$ cat config.mk
export PLATFORM = asap7
export DESIGN_NAME = rr_sched
export DESIGN_NICKNAME = d
export VERILOG_FILES = /design/src/rtl/rr_sched_pkg.sv /design/src/rtl/rr_pick.sv /design/src/rtl/rr_sched.sv
export SDC_FILE = /design/constraint.sdc
export NUM_CORES = 1
export LEC_CHECK = 0
export ABC_CLOCK_PERIOD_IN_PS = 540
export BUFFER_PORTS_ARGS = -buffer_cell BUFx2_ASAP7_75t_R
export CAP_MARGIN = 5
export CORE_AREA = 1.5 1.5 10.9 12.9
export CORNER = WC
export CTS_BUF_LIST = BUFx8_ASAP7_75t_R
export CTS_CLUSTER_DIAMETER = 15
export DETAILED_ROUTE_END_ITERATION = 7
export DIE_AREA = 0 0 12.4 14.4
export GPL_TIMING_DRIVEN = 0
export PLACE_DENSITY = 0.57
export SLEW_MARGIN = 25
export SYNTH_ARGS = -nofsm -noshare
export SYNTH_HDL_FRONTEND = slang
export SYNTH_SLANG_ARGS = --single-unit
$ cat constraint.sdc
# times in ps, capacitances in fF
create_clock -name clock -period 540 [get_ports clock]
set_input_delay 27 -clock clock [delete_from_list [all_inputs] [get_ports clock]]
set_output_delay 27 -clock clock [all_outputs]
set_load 10 [all_outputs]
$ cat src/rtl/rr_sched_pkg.sv
// rtl/rr_sched_pkg.sv - shared types and default constants for the round-robin scheduler
package rr_sched_pkg;

  typedef enum logic [1:0] {
    IDLE   = 2'd0,
    SERVE  = 2'd1,
    SWITCH = 2'd2
  } state_t;

  localparam int NREQ_DEFAULT    = 4;
  localparam int DW_DEFAULT      = 8;
  localparam int QUANTUM_DEFAULT = 4;

  // Beat counter is 4 bits, which bounds QUANTUM to 15.
  localparam int BEAT_W  = 4;
  localparam int TOTAL_W = 16;

endpackage

$ cat src/rtl/rr_pick.sv
// rtl/rr_pick.sv - combinational round-robin winner selection
//
// Ports:
//   req     requesting lines, bit i belongs to requester i
//   last    index of the previous owner
//   winner  one-hot first requester found scanning upward from last+1 with wrap
//   valid   high when any requester is present
module rr_pick #(
  parameter int NREQ = 4,
  parameter int LW   = $clog2(NREQ)
) (
  input  logic [NREQ-1:0] req,
  input  logic [LW-1:0]   last,
  output logic [NREQ-1:0] winner,
  output logic            valid
);

  int idx;

  // last itself is checked last (k = NREQ), so a lone previous owner still wins.
  always_comb begin
    winner = '0;
    valid  = 1'b0;
    idx    = 0;
    for (int k = 1; k <= NREQ; k++) begin
      idx = (int'(last) + k) % NREQ;
      if (!valid && req[idx[LW-1:0]]) begin
        winner[idx[LW-1:0]] = 1'b1;
        valid               = 1'b1;
      end
    end
  end

endmodule

$ cat src/rtl/rr_sched.sv
// rtl/rr_sched.sv - round-robin beat scheduler feeding a shared datapath
//
// Ports:
//   clock, reset  rising-edge clock, asynchronous active-high reset
//   req           per-requester beat request
//   req_data      requester data, slice i is [i*DW +: DW]
//   ack           combinational beat acceptance (owner only, SERVE only)
//   grant         registered one-hot current owner, zero when no owner
//   dp_enable     registered strobe, one cycle after each accepted beat
//   dp_data       registered data of the last accepted beat
//   busy          high whenever the FSM is not IDLE
//   beat_total    registered wrapping count of accepted beats
module rr_sched
  import rr_sched_pkg::*;
#(
  parameter int NREQ    = NREQ_DEFAULT,
  parameter int DW      = DW_DEFAULT,
  parameter int QUANTUM = QUANTUM_DEFAULT
) (
  input  logic               clock,
  input  logic               reset,
  input  logic [NREQ-1:0]    req,
  input  logic [NREQ*DW-1:0] req_data,
  output logic [NREQ-1:0]    ack,
  output logic [NREQ-1:0]    grant,
  output logic               dp_enable,
  output logic [DW-1:0]      dp_data,
  output logic               busy,
  output logic [TOTAL_W-1:0] beat_total
);

  localparam int LW = $clog2(NREQ);

  state_t            state;
  logic [BEAT_W-1:0] beat_cnt;
  logic [LW-1:0]     last;
  logic [NREQ-1:0]   winner;
  logic              pick_valid;
  logic [DW-1:0]     owner_data;
  logic [LW-1:0]     owner_idx;
  logic              beat_accept;

  rr_pick #(
    .NREQ (NREQ),
    .LW   (LW)
  ) u_pick (
    .req    (req),
    .last   (last),
    .winner (winner),
    .valid  (pick_valid)
  );

  // grant is one-hot, so OR-ing the selected slices is a plain mux.
  always_comb begin
    owner_data = '0;
    owner_idx  = '0;
    for (int i = 0; i < NREQ; i++) begin
      if (grant[i]) begin
        owner_data = owner_data | req_data[i*DW +: DW];
        owner_idx  = LW'(i);
      end
    end
  end

  assign ack         = (state == SERVE) ? (grant & req) : '0;
  assign beat_accept = |ack;
  assign busy        = (state != IDLE);

  always_ff @(posedge clock or posedge reset) begin
    if (reset) begin
      state      <= IDLE;
      grant      <= '0;
      dp_enable  <= 1'b0;
      dp_data    <= '0;
      beat_cnt   <= '0;
      beat_total <= '0;
      last       <= LW'(NREQ - 1);
    end else begin
      dp_enable <= 1'b0;
      case (state)
        IDLE: begin
          if (pick_valid) begin
            grant <= winner;
            state <= SERVE;
          end
        end
        SERVE: begin
          if (beat_accept) begin
            dp_enable  <= 1'b1;
            dp_data    <= owner_data;
            beat_cnt   <= beat_cnt + 4'd1;
            beat_total <= beat_total + 16'd1;
            if (beat_cnt == BEAT_W'(QUANTUM - 1)) begin
              state <= SWITCH;
            end
          end else begin
            // Owner dropped its request: give up the rest of the quantum.
            state <= SWITCH;
          end
        end
        SWITCH: begin
          last     <= owner_idx;
          grant    <= '0;
          beat_cnt <= '0;
          state    <= IDLE;
        end
        default: state <= IDLE;
      endcase
    end
  end

endmodule

* After elaboration in Yosys (flattened, before gate mapping) *
Index checks and enable logic that the tools add are counted.

word-level totals
  bits in latches = 0
  output and inout port bits = 34
  RAM bits = 0
  input port bits = 38
  logic and storage cells = 95
  register bits = 37
  memory bits (read-only) = 0
  memories kept = 0

operators by class
  eq/ne operators = 6
  mux-type cells = 42
  bitwise operators = 7
  magnitude comparators = 8
  reductions and logical operators = 19
  shift operators = 0
  div/mod/pow operators = 0
  $mul = 0
  add/subtract/negate cells = 6

operators with widths
  cell                                                               count
  two-way mux 8 bit                                                  4
  two-way mux 4 bit                                                  7
  bitwise OR 8 bit                                                   3
  adder 16 x 1 -> 16 bit, second input constant                      1
  one-hot mux 4 bit (2 select lines)                                 2
  two-way mux 1 bit                                                  15
  < comparator 2 x 3 -> 1 bit, second input constant                 4
  bitwise OR 4 bit                                                   3
  two-way mux 2 bit                                                  5
  binary-select mux 1 bit (select 2 bit)                             4
  demux 1 bit (select 2 bit)                                         4
  greater-or-equal comparator 2 x 1 -> 1 bit, second input constant  4
  AND reduction 2 bit                                                4
  logical AND 1 bit                                                  7
  nonzero test 2 bit                                                 3
  adder 2 x 1 -> 2 bit, second input constant                        2
  adder 2 bit, second input constant                                 2
  adder 4 x 1 -> 4 bit, second input constant                        1
  bitwise AND 4 bit                                                  1
  == test 4 x 2 -> 1 bit, second input constant                      1
  != test 2 bit, second input constant                               2
  one-hot mux 2 bit (2 select lines)                                 1
  OR reduction 4 bit                                                 1
  logical NOT 1 bit                                                  3
  other kinds (4)                                                    4

* Depth between registers and ports, before layout *
Gate-level depths: netlist of run 1.

  depth after elaboration = 15
  depth in mapped cells = 7
  depth with buffers taken out = 5

* By module *
A second synthesis of run 1 with hierarchy kept.

second synthesis, totals
  cell total of the unflattened synthesis = 220
  area total of the unflattened synthesis = 31.245 um^2

by module, submodules not included
  module    sequential area each (um^2)  cells each  instances  area an instance (um^2)
  rr_sched  14.026                       194         1          28.723
  rr_pick   0.000                        26          1          2.522

* Least setup slack after synthesis of run 1 *
OpenSTA, ideal clock, no wires.

  path kind = register to register
  start = reg beat_total[1]
  end = reg beat_total[12]
  stages on the path, launching flop included = 6
  arrival = 386.6 ps
  path buffers = 1
  library setup time = 42.0 ps
  path slack = 111.4 ps
  cell sequence = DFFASRHQNx1 -> OR4x2 -> OR4x1 -> BUFx6f -> OR5x1 -> XNOR2x1

on the way
  word-level cells in the longest chain between the ends = 1

ends and longest elaborated chain
  element                 line            text
  start, declared         rr_sched.sv:29  output logic [TOTAL_W-1:0] beat_total
  start signal, assigned  rr_sched.sv:92  beat_total <= beat_total + 16'd1;
  adder 16 x 1 -> 16 bit  rr_sched.sv:92

No other way between the ends.
A chain may end at the register's enable or synchronous reset.

* Final worst setup path of run 1 *
Same ends and word-level chain as after synthesis.

==> metrics.csv, run 1 <==
stage,metric,value,unit
routing,firstDrtPassIters,3,
timing,fin_skew,2.63,ps
floorplan,rows,41,
clocking,cts_tree,done,
status,outcome,completed,
clocking,numCtsBuffers,5,
pwr,p_per_area,8890,nW/µm²
clocking,cts_setup_buffers,0,
pwr,p_seq_frac,0.274,
floorplan,dieArea,179,µm²
synthesis,synth_cell_types,27,
routing,via_per_inst,5.75,
cells_and_area,syn2layout_area_growth,33.1,%
timing,period_share,0.815,
global_route,grt_use_m3,0.0953,
global_route,first_global_vias,2259,
floorplan,die-height,14.4,µm
placed_design,port_buffers,67,
global_route,grt_first_pass_wirelength,1.14,mm
synthesis,synth_top_area_share,0.459,
hold_path,min_path_type,in2async,
routing,wire_per_inst,1.77,µm
worst_setup_path,cp.required,576,ps
worst_setup_path,worst_ep_arrival_time,476,ps
timing,hold_viol,0,
pwr,clock_power_share,0.124,
global_route,grt_util_all_layers,0.0490,
global_route,use_m4,0.0160,
pwr,p_leak,413,nW
clocking,cts_sinks,37,
placed_design,globalplace.congestion,0.503,
clocking,cts-root-buf,BUFx8,
global_route,grt_max_degree,22,
placed_design,placed_area,39.6,µm²
pwr,irDropWorstVdd,2.87,mV
pwr,internal_power,0.000190,W
floorplan,core,103,µm²
synthesis,syn_area_per_cell,0.145,µm²
cells_and_area,fillCellCount,548,
floorplan,initial_core_util,0.295,
timing,fin_setup_tns,0,ps
cells_and_area,diodes,0,
worst_setup_path,critPathCaptureType,flop,
cells_and_area,nNetsFinal,361,
worst_setup_path,critPathTopFamily,simple AND/OR/NAND/NOR gates,
pwr,p_switching,0.000171,W
synthesis,netlist_instances,211,
routing,routed_wl,716,µm
cells_and_area,drive_gt1_frac,0.425,
timing,relSlewSlack,0.688,
synthesis,yosysTopAreaCell,DFFASRHQNx1,
cells_and_area,final_cell_area,40.6,µm²
timing,slew_viol_final,0,
clocking,clkLatencyLatePin,66,ps
clocking,cts_buffer_depth,2,
synthesis,ys_seq_area_frac,0.459,
worst_setup_path,crit_chain,OR4x2 > OR4x1 > BUFx6f > OR5x1 > XNOR2x1,
worst_setup_path,critPathLaunchType,flop,
timing,rsz0062_at_grt,false,
routing,drtIter0Drc,38,
timing,fin_crit,440,ps
worst_setup_path,worst-path-max-fanout,9,
timing,setup-violations-final,0,
clocking,clk_pin_slew_worst_paths,22,ps
pwr,p_sw_frac,0.473,
timing,max_freq,2.27,GHz
synthesis,synth_area_leaders,"DFFASRHQNx1 (46%), AO22x1 (6.9%), INVx1 (5.3%)",
routing,via_count,2321,
global_route,grtUsagem2,0.106,
global_route,busiest_layer,M2,
clocking,h-tree-depth,2,
worst_setup_path,worst-path-buf-inv,1,
pwr,power_frac_comb,0.602,
floorplan,die_w,12.4,µm
synthesis,ys_seq_elements,37,
job,cap_violations,0,
routing,antenna_left,0,
floorplan,io_pins,72,
routing,drc_errors,0,
worst_setup_path,crit_slowest_cell,DFFASRHQNx1,
global_route,gr-total-overflow,0,
timing,max_slew.worst_pin.slew,100,ps
placed_design,place_hpwl,572,µm
worst_setup_path,cpPeakStageDelay,116,ps
synthesis,netlist_area,30.5,µm²
synthesis,yosysWarnings,1,
worst_setup_path,worstSetupPathType,reg2reg,
## worst min-delay path, delay by kind of cell
family	cells	cell delay, ps
buffers and inverters	3	92
## cells in the final DEF, fill, tap and decap left out, drive strengths merged, types with 3 or more instances in the layout
cell,netlist,routed
AO21,4,4
AO22,16,16
BUF,18,92
AOI21,3,3
DFFASRHQN,37,37
AO32,4,4
OAI21,7,7
OR3,17,17
OR4,10,10
AND2,8,8
OA21,12,12
OA211,4,4
XNOR2,13,13
TIEHI,1,37
INV,37,38
NAND2,3,3
AND3,6,6
## cell usage after synthesis, drive strengths merged
| cell type | number |
|---|---|
| NOR2 | 2 |
| DFFASRHQN | 37 |
| OR4 | 10 |
| OR5 | 1 |
| AOI21 | 3 |
| NAND2 | 3 |
| OA211 | 4 |
| AND2 | 8 |
| XOR2 | 2 |
| OA22 | 1 |
| INV | 37 |
| TIEHI | 1 |
| AO21 | 4 |
| OR3 | 17 |
| OR2 | 1 |
| AO22 | 16 |
| AND3 | 6 |
| OA21 | 12 |
| XNOR2 | 13 |
| AOI22 | 2 |
| AO32 | 4 |
| BUF | 18 |
| OAI21 | 7 |
| OAI22 | 2 |
## layout make-up
cell class              count  area, µm²  share of cell area
multi-input cells         118       13.5               0.331
repair buffers             69       5.19               0.128
well taps                  82       2.39              0.0588
clock buffers               5      0.875              0.0215
clock inverters             1     0.0583             0.00143
inverters                  37       1.65              0.0405
tie cells                  37       1.62              0.0398
plain buffers              18       1.39              0.0341
flip-flops and latches     37       14.0               0.345
## per-stage QoR
step	hold slack, ps	instances	util	power, W	setup WS [ps]
finish	6.76	404	0.393	0.000361	99.9
global route	10.3	404	0.393	0.000375	96.3
CTS	8.92	404	0.393	0.000364	101
detailed placement	59.5	397	0.383	0.000319	102
global placement	99.1	396	0.381	0.000317	104
floorplan	93.5	247	-	0.000279	111
## worst paths after layout
path / slack (ps) / cells past startpoint / from / end
max reg2reg: 100 / 5 / beat_total[1] / beat_total[12]
min: 7 / 3 / reset / beat_total[15]
min reg2reg: 99 / 2 / beat_total[15] / beat_total[15]
max in group asynchronous: 419 / 4 / reset / last[0]
max: 100 / 5 / beat_total[1] / beat_total[12]
min in group clock: 42 / 3 / req[1] / grant[1]
## what timing repair did
action,4_1_cts,5_1_grt
hold buffers,1,0
resized for setup,0,0
setup endpoints to repair,0,0
endpoints found under the hold margin,20,0
## state kept, by name, summed over array words and instances, names as in the netlist
register,cells
beat_cnt,4
state,2
dp_data,8
last,2
grant,4
dp_enable,1
beat_total,16
## routing by layer
metal  part of all wire  wire [µm]
M3                 0.47        337
M7                    0          0
M2                 0.39        278
M5                0.067         48
M6                    0          0
M4                0.071         51
## power groups by stage
stage               clock [W]  sequential (W)  combinational [W]
finish              0.0000449       0.0000990           0.000218
global route        0.0000476        0.000100           0.000227
CTS                 0.0000454       0.0000990           0.000219
detailed placement          0        0.000100           0.000219
global placement            0       0.0000999           0.000217
floorplan                   0       0.0000984           0.000180
## cell families after synthesis
logic type             count (synthesis)  share of synthesized area
flip-flops                            37                      0.459
AO/OA/AOI/OAI                         55                      0.213
other                                  1                    0.00143
XOR/XNOR                              15                     0.0812
AND/OR/NAND/NOR                       48                      0.147
buffers and inverters                 55                     0.0984
Power figures use the tool's default switching activity.
==> run 2, diff against run 1 <==
--- a/config.mk
+++ b/config.mk
@@ -5,7 +5,7 @@
 export SDC_FILE = /design/constraint.sdc
 export NUM_CORES = 1
 export LEC_CHECK = 0
-export ABC_CLOCK_PERIOD_IN_PS = 540
+export ABC_CLOCK_PERIOD_IN_PS = 380
 export BUFFER_PORTS_ARGS = -buffer_cell BUFx2_ASAP7_75t_R
 export CAP_MARGIN = 5
 export CORE_AREA = 1.5 1.5 10.9 12.9
@@ -15,7 +15,7 @@
 export DETAILED_ROUTE_END_ITERATION = 7
 export DIE_AREA = 0 0 12.4 14.4
 export GPL_TIMING_DRIVEN = 0
-export PLACE_DENSITY = 0.57
+export PLACE_DENSITY = 0.58
 export SLEW_MARGIN = 25
 export SYNTH_ARGS = -nofsm -noshare
 export SYNTH_HDL_FRONTEND = slang
==> constraint.sdc (replaced) <==
# times in ps, capacitances in fF
create_clock -name clock -period 380 [get_ports clock]
set_input_delay 19 -clock clock [delete_from_list [all_inputs] [get_ports clock]]
set_output_delay 19 -clock clock [all_outputs]
set_load 10 [all_outputs]
==> metrics.csv, run 2 (synthesized netlist as in run 1, its figures left out) <==
stage,metric,value,unit,change
cells_and_area,mostFrequentLayoutCells,"BUFx2 (96), DFFASRHQNx1 (37), TIEHIx1 (37), INVx1 (31), OR3x1 (17)",,
cells_and_area,seq_area,14.0,µm²,unchanged
timing,rsz0062_at_grt,true,,
placed_design,port_buffers,67,,unchanged
global_route,first_global_vias,2279,,+0.89%
timing,max_slew.worst_pin.slew,85.5,ps,-14.5 ps
cells_and_area,multiInputGateArea,13.5,µm²,+0.11%
routing,wire_per_inst,1.74,µm,-1.8%
clocking,cts-root-buf,BUFx8,,
cells_and_area,fillCellCount,561,,+2.4%
timing,hold_viol,0,,unchanged
timing,hold_slack,10.2,ps,+3.40 ps
floorplan,dieArea,179,µm²,unchanged
cells_and_area,final_common_cell,BUFx2,,
floorplan,io_pins,72,,unchanged
routing,drc_errors,0,,unchanged
clocking,cts_buffer_depth,2,,unchanged
placed_design,place_hpwl,576,µm,+0.72%
timing,max_freq,2.52,GHz,+11%
routing,wl_m2,287,µm,+3.2%
routing,routed_wl,729,µm,+1.8%
global_route,grt_max_degree,22,,unchanged
timing,fin_crit,396,ps,-43.6 ps
timing,setup_ws,-16.5,ps,-116 ps
clocking,cts_tree,done,,
routing,m3_length,343,µm,+1.8%
cells_and_area,fin_util,0.408,,+0.0151
job,cap_violations,0,,unchanged
pwr,p_leak,444,nW,+7.6%
status,outcome,"finished, violations left",,
worst_setup_path,critPathCaptureType,flop,,
global_route,grt_first_pass_wirelength,1.14,mm,+0.70%
floorplan,die-height,14.4,µm,unchanged
floorplan,die_w,12.4,µm,unchanged
clocking,numCtsBuffers,5,,unchanged
timing,setup-violations-final,8,,+8
routing,antenna_left,0,,unchanged
global_route,grt_util_all_layers,0.0495,,+0.000494
worst_setup_path,worst_ep_arrival_time,435,ps,-42 ps
routing,drtIter0Drc,69,,+82%
routing,via_per_inst,5.85,,+1.8%
worst_setup_path,cp.required,418,ps,-158 ps
routing,via_count,2450,,+5.6%
hold_path,min_path_type,in2async,,
pwr,p_per_area,12900,nW/µm²,+46%
routing,firstDrtPassIters,2,,-1
timing,slew_viol_final,0,,unchanged
worst_setup_path,worst-path-max-fanout,9,,unchanged
clocking,h-tree-depth,2,,unchanged
cells_and_area,diodes,0,,unchanged
timing,relSlewSlack,0.733,,+0.0452
routing,m4_wirelength,56,µm,+9.8%
clocking,clk_pin_slew_worst_paths,23,ps,about the same
clocking,cts_sinks,37,,unchanged
timing,fin_skew,2.57,ps,-0.0592 ps
global_route,gr-total-overflow,0,,unchanged
cells_and_area,reg_top3,"beat_total x16, dp_data x8",,
cells_and_area,largest_reg_flops,16,,unchanged
worst_setup_path,critPathLaunchType,flop,,
timing,period_share,1.04,,+0.228
pwr,irDropWorstVdd,4.25,mV,+48%
placed_design,globalplace.congestion,0.502,,-0.16%
cells_and_area,syn2layout_area_growth,38.2,%,
floorplan,initial_core_util,0.295,,unchanged
cells_and_area,drive_gt1_frac,0.469,,+0.0434
clocking,clkLatencyLatePin,67,ps,about the same
cells_and_area,nNetsFinal,374,,+3.6%
status,violations,negative setup slack,,
worst_setup_path,worstSetupPathType,reg2reg,,
floorplan,rows,41,,unchanged
cells_and_area,regMostFlops,beat_total,,
floorplan,core,103,µm²,unchanged
-- run 2: through the flow --
step | cell area, µm² | setup slack, ps | total power [W] | TNS (ps) | cells
floorplan | 32.1 | -46.2 | 0.000396 | -333 | 247
global placement | 39.4 | -53.0 | 0.000451 | -807 | 396
detailed placement | 39.8 | -53.8 | 0.000453 | -811 | 398
CTS | 42.0 | -15.7 | 0.000544 | -93.0 | 416
global route | 42.2 | -22.3 | 0.000566 | -133 | 419
finish | 42.2 | -16.5 | 0.000546 | -96.3 | 419
-- run 2: final cells by class --
| class | count | share of cell area |
|---|---|---|
| plain buffers | 18 | 0.0345 |
| clock buffers | 7 | 0.0290 |
| clock inverters | 1 | 0.00138 |
| inverters | 37 | 0.0408 |
| multi-input cells | 118 | 0.319 |
| flip-flops and latches | 37 | 0.332 |
| well taps | 82 | 0.0566 |
| tie cells | 37 | 0.0383 |
| repair buffers | 82 | 0.148 |
-- run 2: critical path, stage by stage (launching register included) --
cell and delay, ps:
DFFASRHQNx1 94, OR4x2 77, OR4x1 64, BUFx6f 35, OR3x1 51, XNOR2x2 46
-- run 2: final timing paths --
path                                 from              to  slack [ps]  cells after the start
min in group clock                 req[1]        grant[1]          33                      3
max in group asynchronous           reset         last[0]         254                      6
hold / removal                      reset      dp_data[5]          10                      4
setup / recovery            beat_total[0]   beat_total[8]         -16                      5
hold reg to reg            beat_total[15]  beat_total[15]         100                      2
setup reg to reg            beat_total[0]   beat_total[8]         -16                      5
-- run 2: where the power goes --
part / internal, W / switching (W) / leakage, nW
logic: 0.000126 / 0.000203 / 339
registers: 0.000121 / 0.0000157 / 81.6
clock network: 0.0000493 / 0.0000313 / 23.8
total: 0.000296 / 0.000250 / 444
-- run 2: repair_timing --
item	4_1_cts	5_1_grt
cloned	0	1
endpoints found under the hold margin	24	0
hold buffers	2	0
pin swaps	2	4
endpoints found under the setup margin	28	20
resized for setup	5	2
setup buffers	8	2
-- run 2: per-layer routing --
| layer | part of all wire | vias up | track usage |
|---|---|---|---|
| M3 | 0.47 | 137 | 0.0984 |
| M7 | 0 | - | 0 |
| M1 | - | 915 | - |
| M5 | 0.056 | 0 | 0.0223 |
| M6 | 0 | 0 | 0 |
| M4 | 0.077 | 46 | 0.0142 |
| M2 | 0.39 | 1352 | 0.107 |
==> run 3, diff against run 2 <==
--- a/config.mk
+++ b/config.mk
@@ -5,7 +5,7 @@
 export SDC_FILE = /design/constraint.sdc
 export NUM_CORES = 1
 export LEC_CHECK = 0
-export ABC_CLOCK_PERIOD_IN_PS = 380
+export ABC_CLOCK_PERIOD_IN_PS = 386
 export BUFFER_PORTS_ARGS = -buffer_cell BUFx2_ASAP7_75t_R
 export CAP_MARGIN = 5
 export CORE_AREA = 1.5 1.5 10.9 12.9
@@ -15,7 +15,7 @@
 export DETAILED_ROUTE_END_ITERATION = 7
 export DIE_AREA = 0 0 12.4 14.4
 export GPL_TIMING_DRIVEN = 0
-export PLACE_DENSITY = 0.58
+export PLACE_DENSITY = 0.57
 export SLEW_MARGIN = 25
 export SYNTH_ARGS = -nofsm -noshare
 export SYNTH_HDL_FRONTEND = slang
==> constraint.sdc (replaced) <==
# times in ps, capacitances in fF
create_clock -name clock -period 386 [get_ports clock]
set_input_delay 19.3 -clock clock [delete_from_list [all_inputs] [get_ports clock]]
set_output_delay 19.3 -clock clock [all_outputs]
set_load 10 [all_outputs]
==> metrics.csv, run 3 (synthesized netlist as in run 1, its figures left out) <==
stage,metric,value,unit,change
routing,drtIter0Drc,48,,-30%
global_route,gr-total-overflow,0,,unchanged
cells_and_area,syn2layout_area_growth,37.3,%,
timing,hold_slack,24.0,ps,+13.9 ps
worst_setup_path,critPathLaunchType,flop,,
cells_and_area,reg_top3,"beat_total x16, dp_data x8",,
hold_path,min_path_type,in2async,,
timing,period_share,1.03,,-0.0127
placed_design,placed_area,39.7,µm²,-0.37%
floorplan,core,103,µm²,unchanged
placed_design,place_hpwl,566,µm,-1.7%
timing,rsz0062_at_grt,true,,
timing,max_slew.worst_pin.slew,92.8,ps,+7.28 ps
placed_design,port_buffers,67,,unchanged
placed_design,globalplace.congestion,0.506,,+0.72%
clocking,cts-root-buf,BUFx8,,
cells_and_area,final_cell_area,41.9,µm²,-0.66%
cells_and_area,mostFrequentLayoutCells,"BUFx2 (99), DFFASRHQNx1 (37), TIEHIx1 (37), INVx1 (32), OR3x1 (17)",,
routing,drc_errors,0,,unchanged
routing,wl_m2,269,µm,-6.3%
timing,setup-violations-final,8,,unchanged
worst_setup_path,critPathCaptureType,flop,,
global_route,grt_util_all_layers,0.0499,,+0.000348
floorplan,initial_core_util,0.295,,unchanged
pwr,p_leak,438,nW,-1.5%
worst_setup_path,worstSetupPathType,reg2reg,,
timing,hold_viol,0,,unchanged
worst_setup_path,rr_startpoint,beat_total[3],,
cells_and_area,drive_gt1_frac,0.466,,-0.00297
routing,via_count,2456,,+0.24%
worst_setup_path,crit_slowest_cell,DFFASRHQNx1,,
timing,slew_viol_final,0,,unchanged
floorplan,die-height,14.4,µm,unchanged
clocking,clkLatencyLatePin,66,ps,about the same
routing,firstDrtPassIters,2,,unchanged
routing,routed_wl,725,µm,-0.55%
worst_setup_path,r2r_cells,5,,unchanged
global_route,first_global_vias,2319,,+1.8%
clocking,cts_tree,done,,
status,outcome,"finished, violations left",,
clocking,clk_pin_slew_worst_paths,21,ps,about the same
worst_setup_path,worst-path-max-fanout,9,,unchanged
global_route,grt_max_degree,21,,-4.5%
timing,fin_skew,2.41,ps,-0.164 ps
routing,wire_per_inst,1.73,µm,-0.55%
worst_setup_path,worst_ep_arrival_time,435,ps,about the same
status,violations,negative setup slack,,
routing,m4_wirelength,68,µm,+21%
routing,m3_length,343,µm,unchanged
floorplan,io_pins,72,,unchanged
timing,relSlewSlack,0.710,,-0.0228
pwr,p_per_area,12500,nW/µm²,-3.4%
worst_setup_path,cpPeakStageDelay,94,ps,about the same
floorplan,dieArea,179,µm²,unchanged
cells_and_area,final_common_cell,BUFx2,,
clocking,cts_buffer_depth,2,,unchanged
clocking,h-tree-depth,2,,unchanged
floorplan,die_w,12.4,µm,unchanged
job,cap_violations,0,,unchanged
clocking,cts_sinks,37,,unchanged
worst_setup_path,cp-endpoint,beat_total[8],,
global_route,grt_first_pass_wirelength,1.16,mm,+0.96%
clocking,numCtsBuffers,5,,unchanged
worst_setup_path,critical_path.startpoint,beat_total[3],,
worst_setup_path,crit_chain,OR4x2 > OR4x1 > BUFx6f > OR3x1 > XNOR2x2,,
cells_and_area,largest_reg_flops,16,,unchanged
worst_setup_path,ff2ff_setup_slack,-12,ps,+5 ps
worst_setup_path,cp.required,423,ps,+5 ps
timing,max_freq,2.51,GHz,-0.34%
routing,antenna_left,0,,unchanged
cells_and_area,regMostFlops,beat_total,,
timing,setup_ws,-11.8,ps,+4.65 ps
worst_setup_path,rr_endpoint,beat_total[8],,
routing,via_per_inst,5.86,,+0.24%
cells_and_area,diodes,0,,unchanged
cells_and_area,nNetsFinal,376,,+0.53%
floorplan,rows,41,,unchanged
timing,fin_crit,398,ps,+1.35 ps
pwr,irDropWorstVdd,4.03,mV,-5.1%
run 3: cell count changes in the layout (fill, tap and decap cells not counted):
cell    change
BUFx2       +3
BUFx6f      -1
BUFx8       -2
INVx1       +1
INVx2       -2
INVx3       +1
run 3: how the worst min path moves through the flow:
| stage | start | end | depth (start not counted) |
|---|---|---|---|
| final | reset | beat_total[14] | 4 |
| after global routing | reset | beat_total[15] | 4 |
| after CTS | reset | beat_total[14] | 4 |
| after detailed placement | reset | beat_total[15] | 2 |
| after global placement | last[0] | last[0] | 1 |
| after floorplan | last[0] | last[0] | 1 |
run 3: power by group:
| part | total, W | internal (W) | switching (W) |
|---|---|---|---|
| sequential | 0.000135 | 0.000119 | 0.0000152 |
| combinational | 0.000326 | 0.000125 | 0.000201 |
| clock | 0.0000630 | 0.0000350 | 0.0000280 |
| total | 0.000524 | 0.000280 | 0.000244 |
run 3: repair_timing:
item / in CTS / in global routing
setup buffers: 8 / 5
hold buffers: 2 / 0
pin swaps: 2 / 1
resized for setup: 6 / 1
setup endpoints to repair: 28 / 10
hold endpoints to repair: 17 / 0
gates cloned: 0 / 1
run 3: layout make-up:
type	instances	area, µm²
fill	516	61.5
sequential	37	14.0
multi-input combinational	118	13.5
timing repair buffer	84	6.31
tap	82	2.39
inverter	37	1.72
tie	37	1.62
buffer	18	1.46
clock buffer	5	0.875
clock inverter	1	0.0583
run 3: metrics by stage:
stage	setup WS, ps	total power [W]	TNS (ps)	cells	utilization
6_report	-11.8	0.000524	-54.4	419	0.405
5_1_grt	-17.0	0.000546	-89.8	419	0.405
3_3_place_gp	-46.7	0.000444	-656	396	0.381
2_1_floorplan	-40.2	0.000390	-272	247	-
3_5_place_dp	-50.0	0.000447	-786	397	0.384
4_1_cts	-11.6	0.000521	-56.6	413	0.401
run 3: critical path: cells and delay by family (launching register included):
family	cells	cell delay [ps]
XOR/XNOR	1	46
buffers and inverters	1	35
flip-flops	1	94
AND/OR/NAND/NOR	3	193
run 3: metal layers:
layer  share of wire  vias to the layer above  track usage
M4             0.094                       46       0.0153
M3              0.47                      163       0.0946
M6                 0                        0            0
M1                 -                      919            -
M7                 0                        -            0
M5             0.061                        0       0.0227
M2              0.37                     1328        0.113
